File: src/rtl/controlador_aritmetico_serie_pkg.sv
// ctrl_aritmetico_pkg: opcodes and FSM state encoding shared by the serial arithmetic controller and its 1-bit cell
package ctrl_aritmetico_pkg;
  localparam logic [1:0] OP_SUMA  = 2'b00;
  localparam logic [1:0] OP_RESTA = 2'b01;
  localparam logic [1:0] OP_Y     = 2'b10;
  localparam logic [1:0] OP_OX    = 2'b11;
  typedef enum logic [1:0] {
    REPOSO  = 2'd0,
    CALCULO = 2'd1,
    FIN     = 2'd2
  } estado_t;
endpackage

File: src/rtl/controlador_aritmetico_serie_if.sv
// controlador_aritmetico_serie_if: request/result bundle of the serial controller
// master drives Inicio/OperandoA/OperandoB/Operacion and reads Ocupado/Listo/Resultado/Acarreo (+Desborde with CTRL_DESBORDE_EN)
interface controlador_aritmetico_serie_if #(parameter int ANCHO = 8);
  logic             Inicio;
  logic [ANCHO-1:0] OperandoA;
  logic [ANCHO-1:0] OperandoB;
  logic [1:0]       Operacion;
  logic             Ocupado;
  logic             Listo;
  logic [ANCHO-1:0] Resultado;
  logic             Acarreo;
`ifdef CTRL_DESBORDE_EN
  logic             Desborde;
  modport master (output Inicio, OperandoA, OperandoB, Operacion, input Ocupado, Listo, Resultado, Acarreo, Desborde);
  modport slave  (input Inicio, OperandoA, OperandoB, Operacion, output Ocupado, Listo, Resultado, Acarreo, Desborde);
`else
  modport master (output Inicio, OperandoA, OperandoB, Operacion, input Ocupado, Listo, Resultado, Acarreo);
  modport slave  (input Inicio, OperandoA, OperandoB, Operacion, output Ocupado, Listo, Resultado, Acarreo);
`endif
endinterface

File: src/rtl/controlador_aritmetico_serie_celda.sv
// celda_aritmetica_1b: combinational 1-bit cell; inputs a, b, cin, op; outputs s, cout (cout is 0 for logic ops)
module celda_aritmetica_1b
  import ctrl_aritmetico_pkg::*;
(
  input  logic       a,
  input  logic       b,
  input  logic       cin,
  input  logic [1:0] op,
  output logic       s,
  output logic       cout
);
  always_comb begin
    s    = op == OP_Y ? a & b : op == OP_OX ? a ^ b : a ^ b ^ cin;
    cout = op[1] ? 1'b0 : (a & b) | (cin & (a ^ b));
  end
endmodule

File: src/rtl/controlador_aritmetico_serie.sv
// controlador_aritmetico_serie: bit-serial sequencer streaming two ANCHO-bit operands LSB-first through one 1-bit cell
// Ports: Reloj, Reinicio (async, active-high), bus (slave side of controlador_aritmetico_serie_if).
// Macro CTRL_DESBORDE_EN adds the signed-overflow output Desborde.
module controlador_aritmetico_serie
  import ctrl_aritmetico_pkg::*;
#(
  parameter int ANCHO = 8
) (
  input logic                              Reloj,
  input logic                              Reinicio,
  controlador_aritmetico_serie_if.slave    bus
);
  localparam int ANCHO_CNT = $clog2(ANCHO) + 1;
  estado_t              estado;
  logic [ANCHO-1:0]     a_r, b_r, res;
  logic [1:0]           op_r;
  logic [ANCHO_CNT-1:0] cnt;
  logic                 carry, s, cout, listo, ocupado, acarreo;
  celda_aritmetica_1b u_celda (
    .a    (a_r[0]),
    .b    (op_r == OP_RESTA ? ~b_r[0] : b_r[0]),
    .cin  (carry),
    .op   (op_r),
    .s    (s),
    .cout (cout)
  );
`ifdef CTRL_DESBORDE_EN
  logic desborde;
  assign bus.Desborde = desborde;
`endif
  // FIN also accepts Inicio so back-to-back ops run every ANCHO+1 cycles.
  always_ff @(posedge Reloj or posedge Reinicio) begin
    if (Reinicio) begin
      estado  <= REPOSO;
      a_r     <= '0;
      b_r     <= '0;
      res     <= '0;
      op_r    <= OP_SUMA;
      cnt     <= '0;
      carry   <= 1'b0;
      listo   <= 1'b0;
      ocupado <= 1'b0;
      acarreo <= 1'b0;
`ifdef CTRL_DESBORDE_EN
      desborde <= 1'b0;
`endif
    end else begin
      listo <= 1'b0;
      case (estado)
        CALCULO: begin
          res   <= {s, res[ANCHO-1:1]};
          a_r   <= a_r >> 1;
          b_r   <= b_r >> 1;
          carry <= cout;
          cnt   <= cnt + 1'b1;
          if (cnt == ANCHO_CNT'(ANCHO - 1)) begin
            estado  <= FIN;
            listo   <= 1'b1;
            acarreo <= cout;
`ifdef CTRL_DESBORDE_EN
            desborde <= carry ^ cout;
`endif
          end
        end
        default: begin
          if (bus.Inicio) begin
            estado  <= CALCULO;
            ocupado <= 1'b1;
            a_r     <= bus.OperandoA;
            b_r     <= bus.OperandoB;
            op_r    <= bus.Operacion;
            cnt     <= '0;
            carry   <= bus.Operacion == OP_RESTA;
          end else begin
            estado  <= REPOSO;
            ocupado <= 1'b0;
          end
        end
      endcase
    end
  end
  assign bus.Ocupado   = ocupado;
  assign bus.Listo     = listo;
  assign bus.Resultado = res;
  assign bus.Acarreo   = acarreo;
endmodule
File: src/flat_wrapper.sv
// flat-port wrapper written by rule: the top's interface ports become plain ports
module controlador_aritmetico_serie_flat import ctrl_aritmetico_pkg::*;
#(
  parameter int ANCHO = 8
)
  (Reloj, Reinicio, bus_Inicio, bus_OperandoA, bus_OperandoB, bus_Operacion, bus_Ocupado, bus_Listo, bus_Resultado, bus_Acarreo);
  controlador_aritmetico_serie_if #(.ANCHO(ANCHO)) bus_i ();
  input logic Reloj;
  input logic Reinicio;
  input wire logic [$bits(bus_i.Inicio)-1:0] bus_Inicio;
  input wire logic [$bits(bus_i.OperandoA)-1:0] bus_OperandoA;
  input wire logic [$bits(bus_i.OperandoB)-1:0] bus_OperandoB;
  input wire logic [$bits(bus_i.Operacion)-1:0] bus_Operacion;
  output wire logic [$bits(bus_i.Ocupado)-1:0] bus_Ocupado;
  output wire logic [$bits(bus_i.Listo)-1:0] bus_Listo;
  output wire logic [$bits(bus_i.Resultado)-1:0] bus_Resultado;
  output wire logic [$bits(bus_i.Acarreo)-1:0] bus_Acarreo;
  assign bus_i.Inicio = bus_Inicio;
  assign bus_i.OperandoA = bus_OperandoA;
  assign bus_i.OperandoB = bus_OperandoB;
  assign bus_i.Operacion = bus_Operacion;
  assign bus_Ocupado = bus_i.Ocupado;
  assign bus_Listo = bus_i.Listo;
  assign bus_Resultado = bus_i.Resultado;
  assign bus_Acarreo = bus_i.Acarreo;
  controlador_aritmetico_serie #(.ANCHO(ANCHO)) u_core (.Reloj(Reloj), .Reinicio(Reinicio), .bus(bus_i));
endmodule
File: config.mk
export PLATFORM = ihp-sg13g2
export DESIGN_NAME = controlador_aritmetico_serie_flat
export DESIGN_NICKNAME = d
export VERILOG_FILES = /design/src/rtl/controlador_aritmetico_serie_pkg.sv /design/src/rtl/controlador_aritmetico_serie_if.sv /design/src/rtl/controlador_aritmetico_serie_celda.sv /design/src/rtl/controlador_aritmetico_serie.sv /design/src/flat_wrapper.sv
export SDC_FILE = /design/constraint.sdc
export NUM_CORES = 1
export LEC_CHECK = 0
export ABC_AREA = 1
export BUFFER_PORTS_ARGS = -buffer_cell sg13g2_buf_4
export CORE_MARGIN = 20
export CORE_UTILIZATION = 55
export CTS_CLUSTER_SIZE = 8
export DETAILED_ROUTE_END_ITERATION = 10
export PLACE_DENSITY = 0.89
export SYNTH_ARGS = -nofsm -noshare
export SYNTH_HDL_FRONTEND = slang
export SYNTH_HIERARCHICAL = 1
export SYNTH_SLANG_ARGS = --single-unit
File: constraint.sdc
create_clock -name Reloj -period 1.6 [get_ports Reloj]
set_clock_uncertainty 0.2 [all_clocks]
set_input_delay 0.32 -clock Reloj [delete_from_list [all_inputs] [get_ports Reloj]]
set_output_delay 0.32 -clock Reloj [all_outputs]
set_load 0.02 [all_outputs]
==> results of run 1 <==
cells in the mapped netlist (all sizes together):
| library cell | instances |
|---|---|
| nand3b | 1 |
| xnor2 | 2 |
| buf | 7 |
| inv | 12 |
| nor2b | 3 |
| dfrbpq | 36 |
| a22oi | 1 |
| nand3 | 16 |
| nand2 | 66 |
| a21oi | 2 |
| nand2b | 2 |
| nor2 | 8 |
| a21o | 1 |
| xor2 | 1 |
| o21ai | 8 |
| nor3 | 1 |
| mux2 | 6 |
critical path, cell delays in order, from the launching register on:
cell and delay, ns:
dfrbpq_1 0.21, inv_1 0.06, nand2_1 0.06, xnor2_1 0.17, xor2_1 0.16, nand2_2 0.07
o21ai_1 0.07, nor2b_1 0.13, a21oi_1 0.05, nand2_1 0.05
placed cells by master, fill, tap and decap left out, types with 2 or more instances in the layout:
cell type   n
o21ai_1     8
mux2_1      6
nand2b_1    2
xnor2_1     2
nor2_2      4
buf_4      41
inv_1      14
nand2_2     5
inv_2       2
nor2_1      4
nand3_1    16
a21oi_1     2
buf_1      14
dfrbpq_1   36
nand2_1    61
nor2b_2     2
how the worst max path moves through the flow:
stage / start / slack (ns) / endpoint
2_1_floorplan: Reinicio / 0.25 / u_core/a_r[0]$_DFFE_PP0P_
3_3_place_gp: u_core/op_r[1]$_DFFE_PP0P_ / 0.33 / u_core/carry$_DFFE_PP0P_
3_5_place_dp: u_core/op_r[1]$_DFFE_PP0P_ / 0.27 / u_core/carry$_DFFE_PP0P_
4_1_cts: u_core/op_r[1]$_DFFE_PP0P_ / 0.25 / u_core/carry$_DFFE_PP0P_
5_1_grt: u_core/op_r[1]$_DFFE_PP0P_ / 0.15 / u_core/carry$_DFFE_PP0P_
6_report: u_core/op_r[1]$_DFFE_PP0P_ / 0.25 / u_core/carry$_DFFE_PP0P_
sequential cells by signal (all words and copies together), names as in the netlist:
signal	flops
u_core/b_r	8
u_core/a_r	8
u_core/bus.Listo	1
u_core/bus.Ocupado	1
u_core/estado	2
u_core/bus.Acarreo	1
u_core/op_r	2
u_core/carry	1
u_core/bus.Resultado	8
u_core/cnt	4
cell type report:
class                   count  area (um^2)
inverters                  12         68.9
multi-input cells         118         1060
flip-flops and latches     36         1760
repair buffers             46          566
fillers                   229         1390
clock inverters             4         21.8
clock buffers               9          131
metrics by stage:
step           std cells  instance area [um^2]  total power (uW)  setup slack [ns]  hold slack, ns
2_1_floorplan        173                  2990              2460             0.247          0.0660
3_3_place_gp         212                  3450              2690             0.327          0.0807
3_5_place_dp         212                  3450              2760             0.274          0.0827
4_1_cts              225                  3610              3180             0.255          0.0667
5_1_grt              225                  3610              3330             0.152          0.0549
6_report             225                  3610              3170             0.250          0.0743
per-layer routing:
metal	routed length, um	up-vias	share of wire (%)	global-route usage, %
Metal5	0	-	0	0
Metal1	-	679	-	-
Metal4	207	0	3.9	0.303
Metal3	2200	43	42	8.15
Metal2	2850	608	54	17.2
power by group:
part	total (uW)	internal (uW)	switching (uW)
Clock	423	213	210
Sequential	1850	1700	147
Combinational	896	431	466
Total	3170	2350	822
logic make-up (layout without fill, tap and decap cells):
family	Yosys count	count (layout)	synth area share, %
AOI/OAI and AO/OA	12	12	3.83
xor gates and xnor gates	3	3	1.46
buffers and inverters	19	71	5.59
DFF	36	36	59.1
muxes	6	6	3.65
and+or+nand+nor	97	97	26.4
==> impl_table.tex, run 1 <==
\begin{tabular}{lr}
\hline
Metric & Value \\
\hline
\multicolumn{2}{l}{\textbf{Worst setup path}} \\
\quad CP endpoint kind & flop \\
\quad Required time of the critical path & around 1.5 ns \\
\quad Origin of the critical flop-to-flop path & u\_core/op\_r[1]\$\_DFFE\_PP0P\_ \\
\quad Critical path peak fanout & 4 \\
\quad Endpoint of the worst-slack reg-to-reg timing path & u\_core/carry\$\_DFFE\_PP0P\_ \\
\quad Worst Reg-to-Reg Cells & 9 \\
\quad Kind of start point of the critical path & flop \\
\quad Startpoint-to-endpoint class of the critical path & reg2reg \\
\quad Worst EP arrival & 1.25 ns \\
\quad R2r setup slk & around 0.25 ns \\
\multicolumn{2}{l}{\textbf{STA}} \\
\quad Finish-stage setup viols & 0 \\
\quad Worst rel slew slack & 90.8\% \\
\quad Final total negative setup slack & 0 ns \\
\quad Final period demand of the worst path & approximately 1.3 ns \\
\quad Number of pins with negative max-slew slack in the final report & 0 \\
\quad Max-fanout violation count & 0 \\
\quad Setup repair after global routing missed its margin & false \\
\quad Worst Tran Pin Value & around 0.23 ns \\
\quad Number of hold violations in the final report & 0 \\
\quad Final cycle utilization of the critical path & 84.3\% \\
\quad Top achievable clock speed & around 740 MHz \\
\multicolumn{2}{l}{\textbf{Yosys}} \\
\quad Post-synthesis cell type with the largest combined area & dfrbpq\_1 \\
\quad \#FFs+latches synth & 36 \\
\quad Distinct cell type count of the synthesized netlist & 23 \\
\quad Syn Inst Count & 173 \\
\quad Post-synth net total & $\sim$190 \\
\quad Top cell type's share of synthesized area & between 50\% and 60\% \\
\quad Total number of yosys warnings & 5 \\
\quad Sequential element share of the synthesized area & between 50\% and 60\% \\
\quad Post-Syn Area per Cell & about 17 um\^{}2 \\
\quad Cell types occupying the most area after synthesis & dfrbpq\_1, nand2\_1, nand3\_1 \\
\quad Synth Cell Area & about 3000 um\^{}2 \\
\multicolumn{2}{l}{\textbf{Floorplan}} \\
\quad Die Footprint & approximately 13,000 um\^{}2 \\
\quad Core footprint & around 5000 um\^{}2 \\
\quad Tap Count & 0 \\
\quad Initial core utilization & 59.8\% \\
\quad Number of rows in the core area & 18 \\
\quad Vertical die dimension & about 110 um \\
\quad Overall die width & 114 um \\
\quad Ports placed on the boundary & 32 \\
\multicolumn{2}{l}{\textbf{Placement}} \\
\quad Sum of net half-perimeters after detailed placement & 4060 um \\
\quad Port Buffers & 31 \\
\quad Weighted congestion reported at the end of routability-driven placement & approximately 0.53 \\
\multicolumn{2}{l}{\textbf{Finish}} \\
\quad Post-synthesis to final-layout area growth & 20.8\% \\
\quad Post-Route Utilization & 72.2\% \\
\quad Number of nets in the final layout & $\sim$240 \\
\quad Diode count & 0 \\
\quad Fraction of layout instances using a drive strength above 1 & 24.0\% \\
\multicolumn{2}{l}{\textbf{Clock network}} \\
\quad Clock tree from TritonCTS & built \\
\quad Clock insertion delay at the later pin of the skew report & between 0.2 and 0.25 ns \\
\quad Number of H-tree levels & 3 \\
\quad Hold-fix buffers at CTS & 0 \\
\quad Clock sink count & 36 \\
\quad Cts bufs inserted & 9 \\
\quad Cell chosen for the clock root & buf\_4 \\
\quad Clock transition at the registers of the reported paths & 0.04 ns \\
\quad Total setup buffers inserted after CTS & 0 \\
\quad Clock Path Buffers & 2 \\
\quad Post-cts resize count & 0 \\
\multicolumn{2}{l}{\textbf{GRT}} \\
\quad Maximum number of pins on one net before global-route repair & 9 \\
\quad Number of global-route vias before repair & approximately 1,300 \\
\quad Wire length of the first global-routing pass & roughly 8300 um \\
\quad Number of antenna violations at the first check in global routing & 0 \\
\quad GRT Overall Usage & approximately 6.1\% \\
\quad GR Overflow Total & 0 \\
\multicolumn{2}{l}{\textbf{Hold path}} \\
\quad Start point of the worst hold path & bus\_Operacion[1] \\
\quad Class of the worst hold path & in2reg \\
\quad End point of the most critical hold path & u\_core/op\_r[1]\$\_DFFE\_PP0P\_ \\
\quad Worst hold path stage count & 3 \\
\multicolumn{2}{l}{\textbf{Detailed routing}} \\
\quad Routed wire per std cell & 23.3 um \\
\quad Remaining antenna violation count & 0 \\
\quad Via total after detailed routing & between 1,000 and 1,500 \\
\quad 1st-iter DRT viols & roughly 110 \\
\quad Initial DRT Pass Iterations & 4 \\
\quad DR DRC count & 0 \\
\quad Overall routed net length & about 5200 um \\
\quad Routed vias/inst & $\sim$5.9 \\
\multicolumn{2}{l}{\textbf{Power}} \\
\quad Maximum resistive drop on vdd & $\sim$9.3 mV \\
\quad Power Dens Cells & between 800 and 900 nW/um\^{}2 \\
\quad P\_leak & around 0.11 uW \\
\multicolumn{2}{l}{\textbf{Flow run}} \\
\quad Max Cap Viol & 0 \\
\multicolumn{2}{l}{\textbf{Run status}} \\
\quad Status & finished clean \\
\hline
\end{tabular}
Power figures use the tool's default switching activity.
==> inputs of run 2 (changes only) <==
clock period = 1.4 ns   (was 1.6 ns; I/O delays follow)
==> impl_table.tex, run 2 (synthesized netlist as in run 1, its figures left out) <==
\begin{tabular}{lr}
\hline
Metric & Value \\
\hline
\multicolumn{2}{l}{\textbf{Power}} \\
\quad Pwr Total & around 3600 uW \\
\quad P\_leak & between 0.1 and 0.15 uW \\
\quad Share of total power consumed by net switching & 25.7\% \\
\quad Maximum resistive drop on vdd & roughly 5.5 mV \\
\quad Portion of total power attributed to the clock network & approximately an eighth \\
\quad Power Dens Cells & just over 1000 nW/um\^{}2 \\
\quad Gate power share & about 28\% \\
\quad P\_int & approximately 2700 uW \\
\quad Share of total power in sequential cells & between 50\% and 60\% \\
\quad Net Sw Power & approximately 930 uW \\
\multicolumn{2}{l}{\textbf{GRT}} \\
\quad Number of antenna violations at the first check in global routing & 0 \\
\quad Wire length of the first global-routing pass & 8470 um \\
\quad Maximum number of pins on one net before global-route repair & 9 \\
\quad GRT Overall Usage & approximately 6.3\% \\
\quad Number of global-route vias before repair & between 1,000 and 1,500 \\
\quad GR Overflow Total & 0 \\
\multicolumn{2}{l}{\textbf{STA}} \\
\quad Finish-stage setup viols & 0 \\
\quad Final period demand of the worst path & 1.35 ns \\
\quad Number of pins with negative max-slew slack in the final report & 0 \\
\quad Top achievable clock speed & approximately 740 MHz \\
\quad Max-fanout violation count & 0 \\
\quad Worst Tran Pin Value & approximately 0.23 ns \\
\quad Setup WS post-layout & roughly 0.055 ns \\
\quad Number of hold violations in the final report & 0 \\
\quad Worst rel slew slack & roughly 91\% \\
\quad Final cycle utilization of the critical path & a little over nine tenths \\
\multicolumn{2}{l}{\textbf{Finish}} \\
\quad Number of nets in the final layout & 244 \\
\quad Diode count & 0 \\
\quad Fraction of layout instances using a drive strength above 1 & 24.4\% \\
\quad Fillcell total & roughly 250 \\
\quad Non-filler cells in the finished layout & between 200 and 250 \\
\quad Most common cell after layout, fill and taps aside & nand2\_1 \\
\quad Most frequent cells in the layout & nand2\_1, buf\_4, dfrbpq\_1 \\
\quad Post-synthesis to final-layout area growth & 20.7\% \\
\multicolumn{2}{l}{\textbf{Clock network}} \\
\quad Clock transition at the registers of the reported paths & roughly 0.040 ns \\
\quad Hold-fix buffers at CTS & 0 \\
\quad Clock sink count & 36 \\
\quad Cts bufs inserted & 9 \\
\quad Clock Path Buffers & 2 \\
\quad Cell chosen for the clock root & buf\_4 \\
\quad Clock tree from TritonCTS & built \\
\quad Clock insertion delay at the later pin of the skew report & roughly 0.22 ns \\
\quad Number of H-tree levels & 3 \\
\multicolumn{2}{l}{\textbf{Placement}} \\
\quad Sum of net half-perimeters after detailed placement & about 4300 um \\
\quad Port Buffers & 31 \\
\quad DP Cell Count & about 210 \\
\quad Setup Slack @ Placement & around 0.058 ns \\
\quad Weighted congestion reported at the end of routability-driven placement & $\sim$0.52 \\
\multicolumn{2}{l}{\textbf{Detailed routing}} \\
\quad DR DRC count & 0 \\
\quad Remaining antenna violation count & 0 \\
\quad Initial DRT Pass Iterations & 4 \\
\quad Routed vias/inst & $\sim$5.6 \\
\quad Overall routed net length & 5270 um \\
\quad Routed wire per std cell & around 23 um \\
\quad Via total after detailed routing & 1,262 \\
\quad 1st-iter DRT viols & 132 \\
\multicolumn{2}{l}{\textbf{Worst setup path}} \\
\quad Worst EP arrival & 1.25 ns \\
\quad R2r setup slk & 0.05 ns \\
\quad Origin of the critical flop-to-flop path & u\_core/op\_r[1]\$\_DFFE\_PP0P\_ \\
\quad CP endpoint kind & flop \\
\quad Kind of start point of the critical path & flop \\
\quad Startpoint-to-endpoint class of the critical path & reg2reg \\
\quad Critical path peak fanout & 4 \\
\quad Required time of the critical path & roughly 1.3 ns \\
\quad Worst Reg-to-Reg Cells & 9 \\
\quad Start point of the critical path & u\_core/op\_r[1]\$\_DFFE\_PP0P\_ \\
\multicolumn{2}{l}{\textbf{Floorplan}} \\
\quad Ports placed on the boundary & 32 \\
\quad Core footprint & between 4000 and 5000 um\^{}2 \\
\quad Die Footprint & roughly 13,000 um\^{}2 \\
\quad Vertical die dimension & approximately 110 um \\
\quad Number of rows in the core area & 18 \\
\quad Initial core utilization & roughly 60\% \\
\quad Tap Count & 0 \\
\quad Overall die width & 114 um \\
\multicolumn{2}{l}{\textbf{Hold path}} \\
\quad Start point of the worst hold path & bus\_OperandoB[7] \\
\quad Worst hold path stage count & 3 \\
\quad Class of the worst hold path & in2reg \\
\multicolumn{2}{l}{\textbf{Run status}} \\
\quad Status & finished clean \\
\multicolumn{2}{l}{\textbf{Flow run}} \\
\quad Max Cap Viol & 0 \\
\hline
\end{tabular}
==> run 2: layout make-up <==
cell class	count	area (um^2)	share of cell area, %
timing repair buffer	46	559	15.5
sequential	36	1770	49.0
clock inverter	4	21.8	0.604
clock buffer	9	131	3.62
inverter	12	68.9	1.91
multi-input combinational	118	1060	29.4
==> run 2: worst paths after layout <==
kind | end
worst max-delay path | u_core/carry$_DFFE_PP0P_
worst min-delay path | u_core/b_r[7]$_DFFE_PP0P_
worst max register to register | u_core/carry$_DFFE_PP0P_
worst min register to register | u_core/cnt[3]$_DFFE_PP0P_
max in group asynchronous | u_core/cnt[0]$_DFFE_PP0P_
min in group asynchronous | u_core/bus.Resultado[0]$_DFFE_PP0P_
==> run 2: timing repair <==
action                     in CTS  in global routing
resized for setup               0                  2
setup buffers                   0                  1
setup endpoints to repair       0                  2
==> run 2: per-stage QoR <==
stage          TNS [ns]  hold slack [ns]  area [um^2]  util (%)
2_1_floorplan         0           0.0660         2990         -
3_3_place_gp          0           0.0833         3440      68.8
3_5_place_dp          0           0.0861         3440      68.8
4_1_cts               0           0.0191         3590      71.9
5_1_grt         -0.0302          0.00725         3610      72.1
6_report              0           0.0298         3610      72.1
==> run 2: worst max-delay path, stage by stage (launching register included) <==
cell	delay, ns
dfrbpq_2	0.21
inv_1	0.05
nand2_1	0.06
xnor2_1	0.15
xor2_1	0.16
nand2_2	0.08
o21ai_1	0.07
nor2b_2	0.14
a21oi_1	0.05
nand2_1	0.05
==> run 2: metal layers <==
| metal | wire (um) | track usage, % | up-vias |
|---|---|---|---|
| Metal4 | 224 | 0.379 | 0 |
| Metal5 | 0 | 0 | - |
| Metal1 | - | - | 675 |
| Metal3 | 2110 | 9.04 | 32 |
| Metal2 | 2940 | 16.8 | 555 |
==> run 2: power groups by stage <==
stage | Clock [uW] | Combinational, uW | Sequential, uW
final | 477 | 1030 | 2120
after global routing | 538 | 1140 | 2160
after CTS | 490 | 1020 | 2130
after detailed placement | 0 | 1020 | 2140
after global placement | 0 | 958 | 2110
after floorplan | 0 | 651 | 2160
==> inputs of run 3 (changes only) <==
CTS_BUF_LIST = sg13g2_buf_16   (was default)
SLEW_MARGIN = 15   (was default)
==> impl_table.tex, run 3 (synthesized netlist as in run 1, its figures left out) <==
\begin{tabular}{lr}
\hline
Metric & Value \\
\hline
\multicolumn{2}{l}{\textbf{Worst setup path}} \\
\quad Startpoint-to-endpoint class of the critical path & reg2reg \\
\quad R2r setup slk & about 0.068 ns \\
\quad Kind of start point of the critical path & flop \\
\quad Worst EP arrival & 1.17 ns \\
\quad Origin of the critical flop-to-flop path & u\_core/op\_r[1]\$\_DFFE\_PP0P\_ \\
\quad Required time of the critical path & $\sim$1.2 ns \\
\quad CP endpoint kind & flop \\
\quad Worst Reg-to-Reg Cells & 9 \\
\quad Critical path peak fanout & 4 \\
\quad Endpoint of the worst-slack reg-to-reg timing path & u\_core/carry\$\_DFFE\_PP0P\_ \\
\multicolumn{2}{l}{\textbf{Clock network}} \\
\quad Clock transition at the registers of the reported paths & about 0.020 ns \\
\quad Cts bufs inserted & 9 \\
\quad Clock Path Buffers & 2 \\
\quad Clock tree from TritonCTS & built \\
\quad Clock sink count & 36 \\
\quad Hold-fix buffers at CTS & 0 \\
\quad Cell chosen for the clock root & buf\_16 \\
\quad Clock insertion delay at the later pin of the skew report & 0.16 ns \\
\quad Number of H-tree levels & 3 \\
\multicolumn{2}{l}{\textbf{Power}} \\
\quad Power Dens Cells & 1150 nW/um\^{}2 \\
\quad P\_leak & just over 0.1 uW \\
\quad Pwr Total & between 4000 and 5000 uW \\
\quad Maximum resistive drop on vdd & between 5 and 6 mV \\
\multicolumn{2}{l}{\textbf{Floorplan}} \\
\quad Vertical die dimension & 114 um \\
\quad Number of rows in the core area & 18 \\
\quad Tap Count & 0 \\
\quad Die Footprint & 12,900 um\^{}2 \\
\quad Core footprint & about 5000 um\^{}2 \\
\quad Initial core utilization & around 60\% \\
\quad Overall die width & $\sim$110 um \\
\quad Ports placed on the boundary & 32 \\
\multicolumn{2}{l}{\textbf{GRT}} \\
\quad Number of global-route vias before repair & about 1,400 \\
\quad GRT Overall Usage & 6.44\% \\
\quad Wire length of the first global-routing pass & $\sim$9000 um \\
\quad GR Overflow Total & 0 \\
\quad Number of antenna violations at the first check in global routing & 0 \\
\quad Maximum number of pins on one net before global-route repair & 9 \\
\multicolumn{2}{l}{\textbf{Detailed routing}} \\
\quad Initial DRT Pass Iterations & 4 \\
\quad DR DRC count & 0 \\
\quad Via total after detailed routing & around 1,300 \\
\quad Routed Metal4 length & roughly 300 um \\
\quad 1st-iter DRT viols & around 120 \\
\quad Top layer used by detailed routing & Metal4 \\
\quad Metal2 layer wirelength in the final routing & around 3000 um \\
\quad Routed vias/inst & 5.78 \\
\quad Routed wire length on Metal3 & between 2000 and 2500 um \\
\quad Routed wire per std cell & $\sim$24 um \\
\quad Remaining antenna violation count & 0 \\
\quad Overall routed net length & $\sim$5500 um \\
\multicolumn{2}{l}{\textbf{Finish}} \\
\quad Most frequent cells in the layout & nand2\_1, dfrbpq\_1, buf\_4 \\
\quad Post-synthesis to final-layout area growth & 30.0\% \\
\quad Diode count & 0 \\
\quad Number of nets in the final layout & between 200 and 250 \\
\quad Fraction of layout instances using a drive strength above 1 & 24.4\% \\
\quad Most common cell after layout, fill and taps aside & nand2\_1 \\
\quad Cell area after layout & slightly below 4000 um\^{}2 \\
\multicolumn{2}{l}{\textbf{STA}} \\
\quad Worst rel slew slack & between 90\% and 100\% \\
\quad Final cycle utilization of the critical path & 95.1\% \\
\quad Finish-stage setup viols & 0 \\
\quad Number of pins with negative max-slew slack in the final report & 0 \\
\quad Worst Tran Pin Value & between 0.2 and 0.25 ns \\
\quad Top achievable clock speed & $\sim$750 MHz \\
\quad Number of hold violations in the final report & 0 \\
\quad Final period demand of the worst path & $\sim$1.3 ns \\
\quad Max-fanout violation count & 0 \\
\multicolumn{2}{l}{\textbf{Placement}} \\
\quad Port Buffers & 31 \\
\quad Sum of net half-perimeters after detailed placement & approximately 4300 um \\
\quad Placed Instance Area & around 3400 um\^{}2 \\
\quad Weighted congestion reported at the end of routability-driven placement & approximately 0.52 \\
\multicolumn{2}{l}{\textbf{Hold path}} \\
\quad Start point of the worst hold path & u\_core/cnt[3]\$\_DFFE\_PP0P\_ \\
\quad End point of the most critical hold path & u\_core/cnt[3]\$\_DFFE\_PP0P\_ \\
\quad Worst hold path stage count & 2 \\
\quad Class of the worst hold path & reg2reg \\
\multicolumn{2}{l}{\textbf{Flow run}} \\
\quad Max Cap Viol & 0 \\
\multicolumn{2}{l}{\textbf{Run status}} \\
\quad Status & finished clean \\
\hline
\end{tabular}
-- run 3: changes by cell type in the layout (fill, tap and decap cells not counted) --
cell      delta
dfrbpq_1     +1
buf_2        +1
buf_4        -9
buf_16       +9
buf_1        -1
dfrbpq_2     -1
-- run 3: where the power goes --
group	internal, uW	switching (uW)
logic	504	533
registers	1950	177
clock network	940	350
total	3400	1060
-- run 3: per-stage QoR --
| stage | utilization [%] | setup TNS (ns) | setup WS (ns) | hold WS, ns | cells |
|---|---|---|---|---|---|
| 5_1_grt | 77.7 | -0.0122 | -0.0122 | 0.0889 | 225 |
| 3_3_place_gp | 68.8 | 0 | 0.182 | 0.0833 | 211 |
| 3_5_place_dp | 68.8 | 0 | 0.0579 | 0.0861 | 211 |
| 2_1_floorplan | - | 0 | 0.0869 | 0.0660 | 173 |
| 6_report | 77.7 | 0 | 0.0683 | 0.0885 | 225 |
| 4_1_cts | 77.5 | 0 | 0.0317 | 0.0842 | 224 |
-- run 3: repair_timing --
action / 4_1_cts / 5_1_grt
setup endpoints to repair: 0 / 2
hold endpoints to repair: 0 / 0
resized for setup: 0 / 1
setup buffers: 0 / 1
-- run 3: worst max-delay path: stages (launching register included) --
cell and delay, ns:
dfrbpq_1 0.21, inv_1 0.06, nand2_1 0.06, xnor2_1 0.12
xor2_1 0.17, nand2_2 0.09, o21ai_1 0.07, nor2b_2 0.14
a21oi_1 0.05, nand2_1 0.05
-- run 3: cell type report --
cell class              instances  area, um^2
repair buffers                 46         561
clock inverters                 4        21.8
fillers                       208        1110
clock buffers                   9         408
flip-flops and latches         36        1760
inverters                      12        68.9
multi-input cells             118        1060
-- run 3: routing by layer --
layer / GRT usage [%] / up-vias
Metal2: 17.0 / 590
Metal3: 8.98 / 35
Metal1: - / 676
Metal5: 0 / -
Metal4: 0.947 / 0
-- run 3: how the worst max path moves through the flow --
stage	endpoint	depth (start not counted)	start
floorplan	u_core/a_r[0]$_DFFE_PP0P_	1	Reinicio
global placement	u_core/carry$_DFFE_PP0P_	9	u_core/op_r[1]$_DFFE_PP0P_
detailed placement	u_core/carry$_DFFE_PP0P_	9	u_core/op_r[1]$_DFFE_PP0P_
CTS	u_core/carry$_DFFE_PP0P_	9	u_core/op_r[1]$_DFFE_PP0P_
global route	u_core/carry$_DFFE_PP0P_	9	u_core/op_r[1]$_DFFE_PP0P_
finish	u_core/carry$_DFFE_PP0P_	9	u_core/op_r[1]$_DFFE_PP0P_
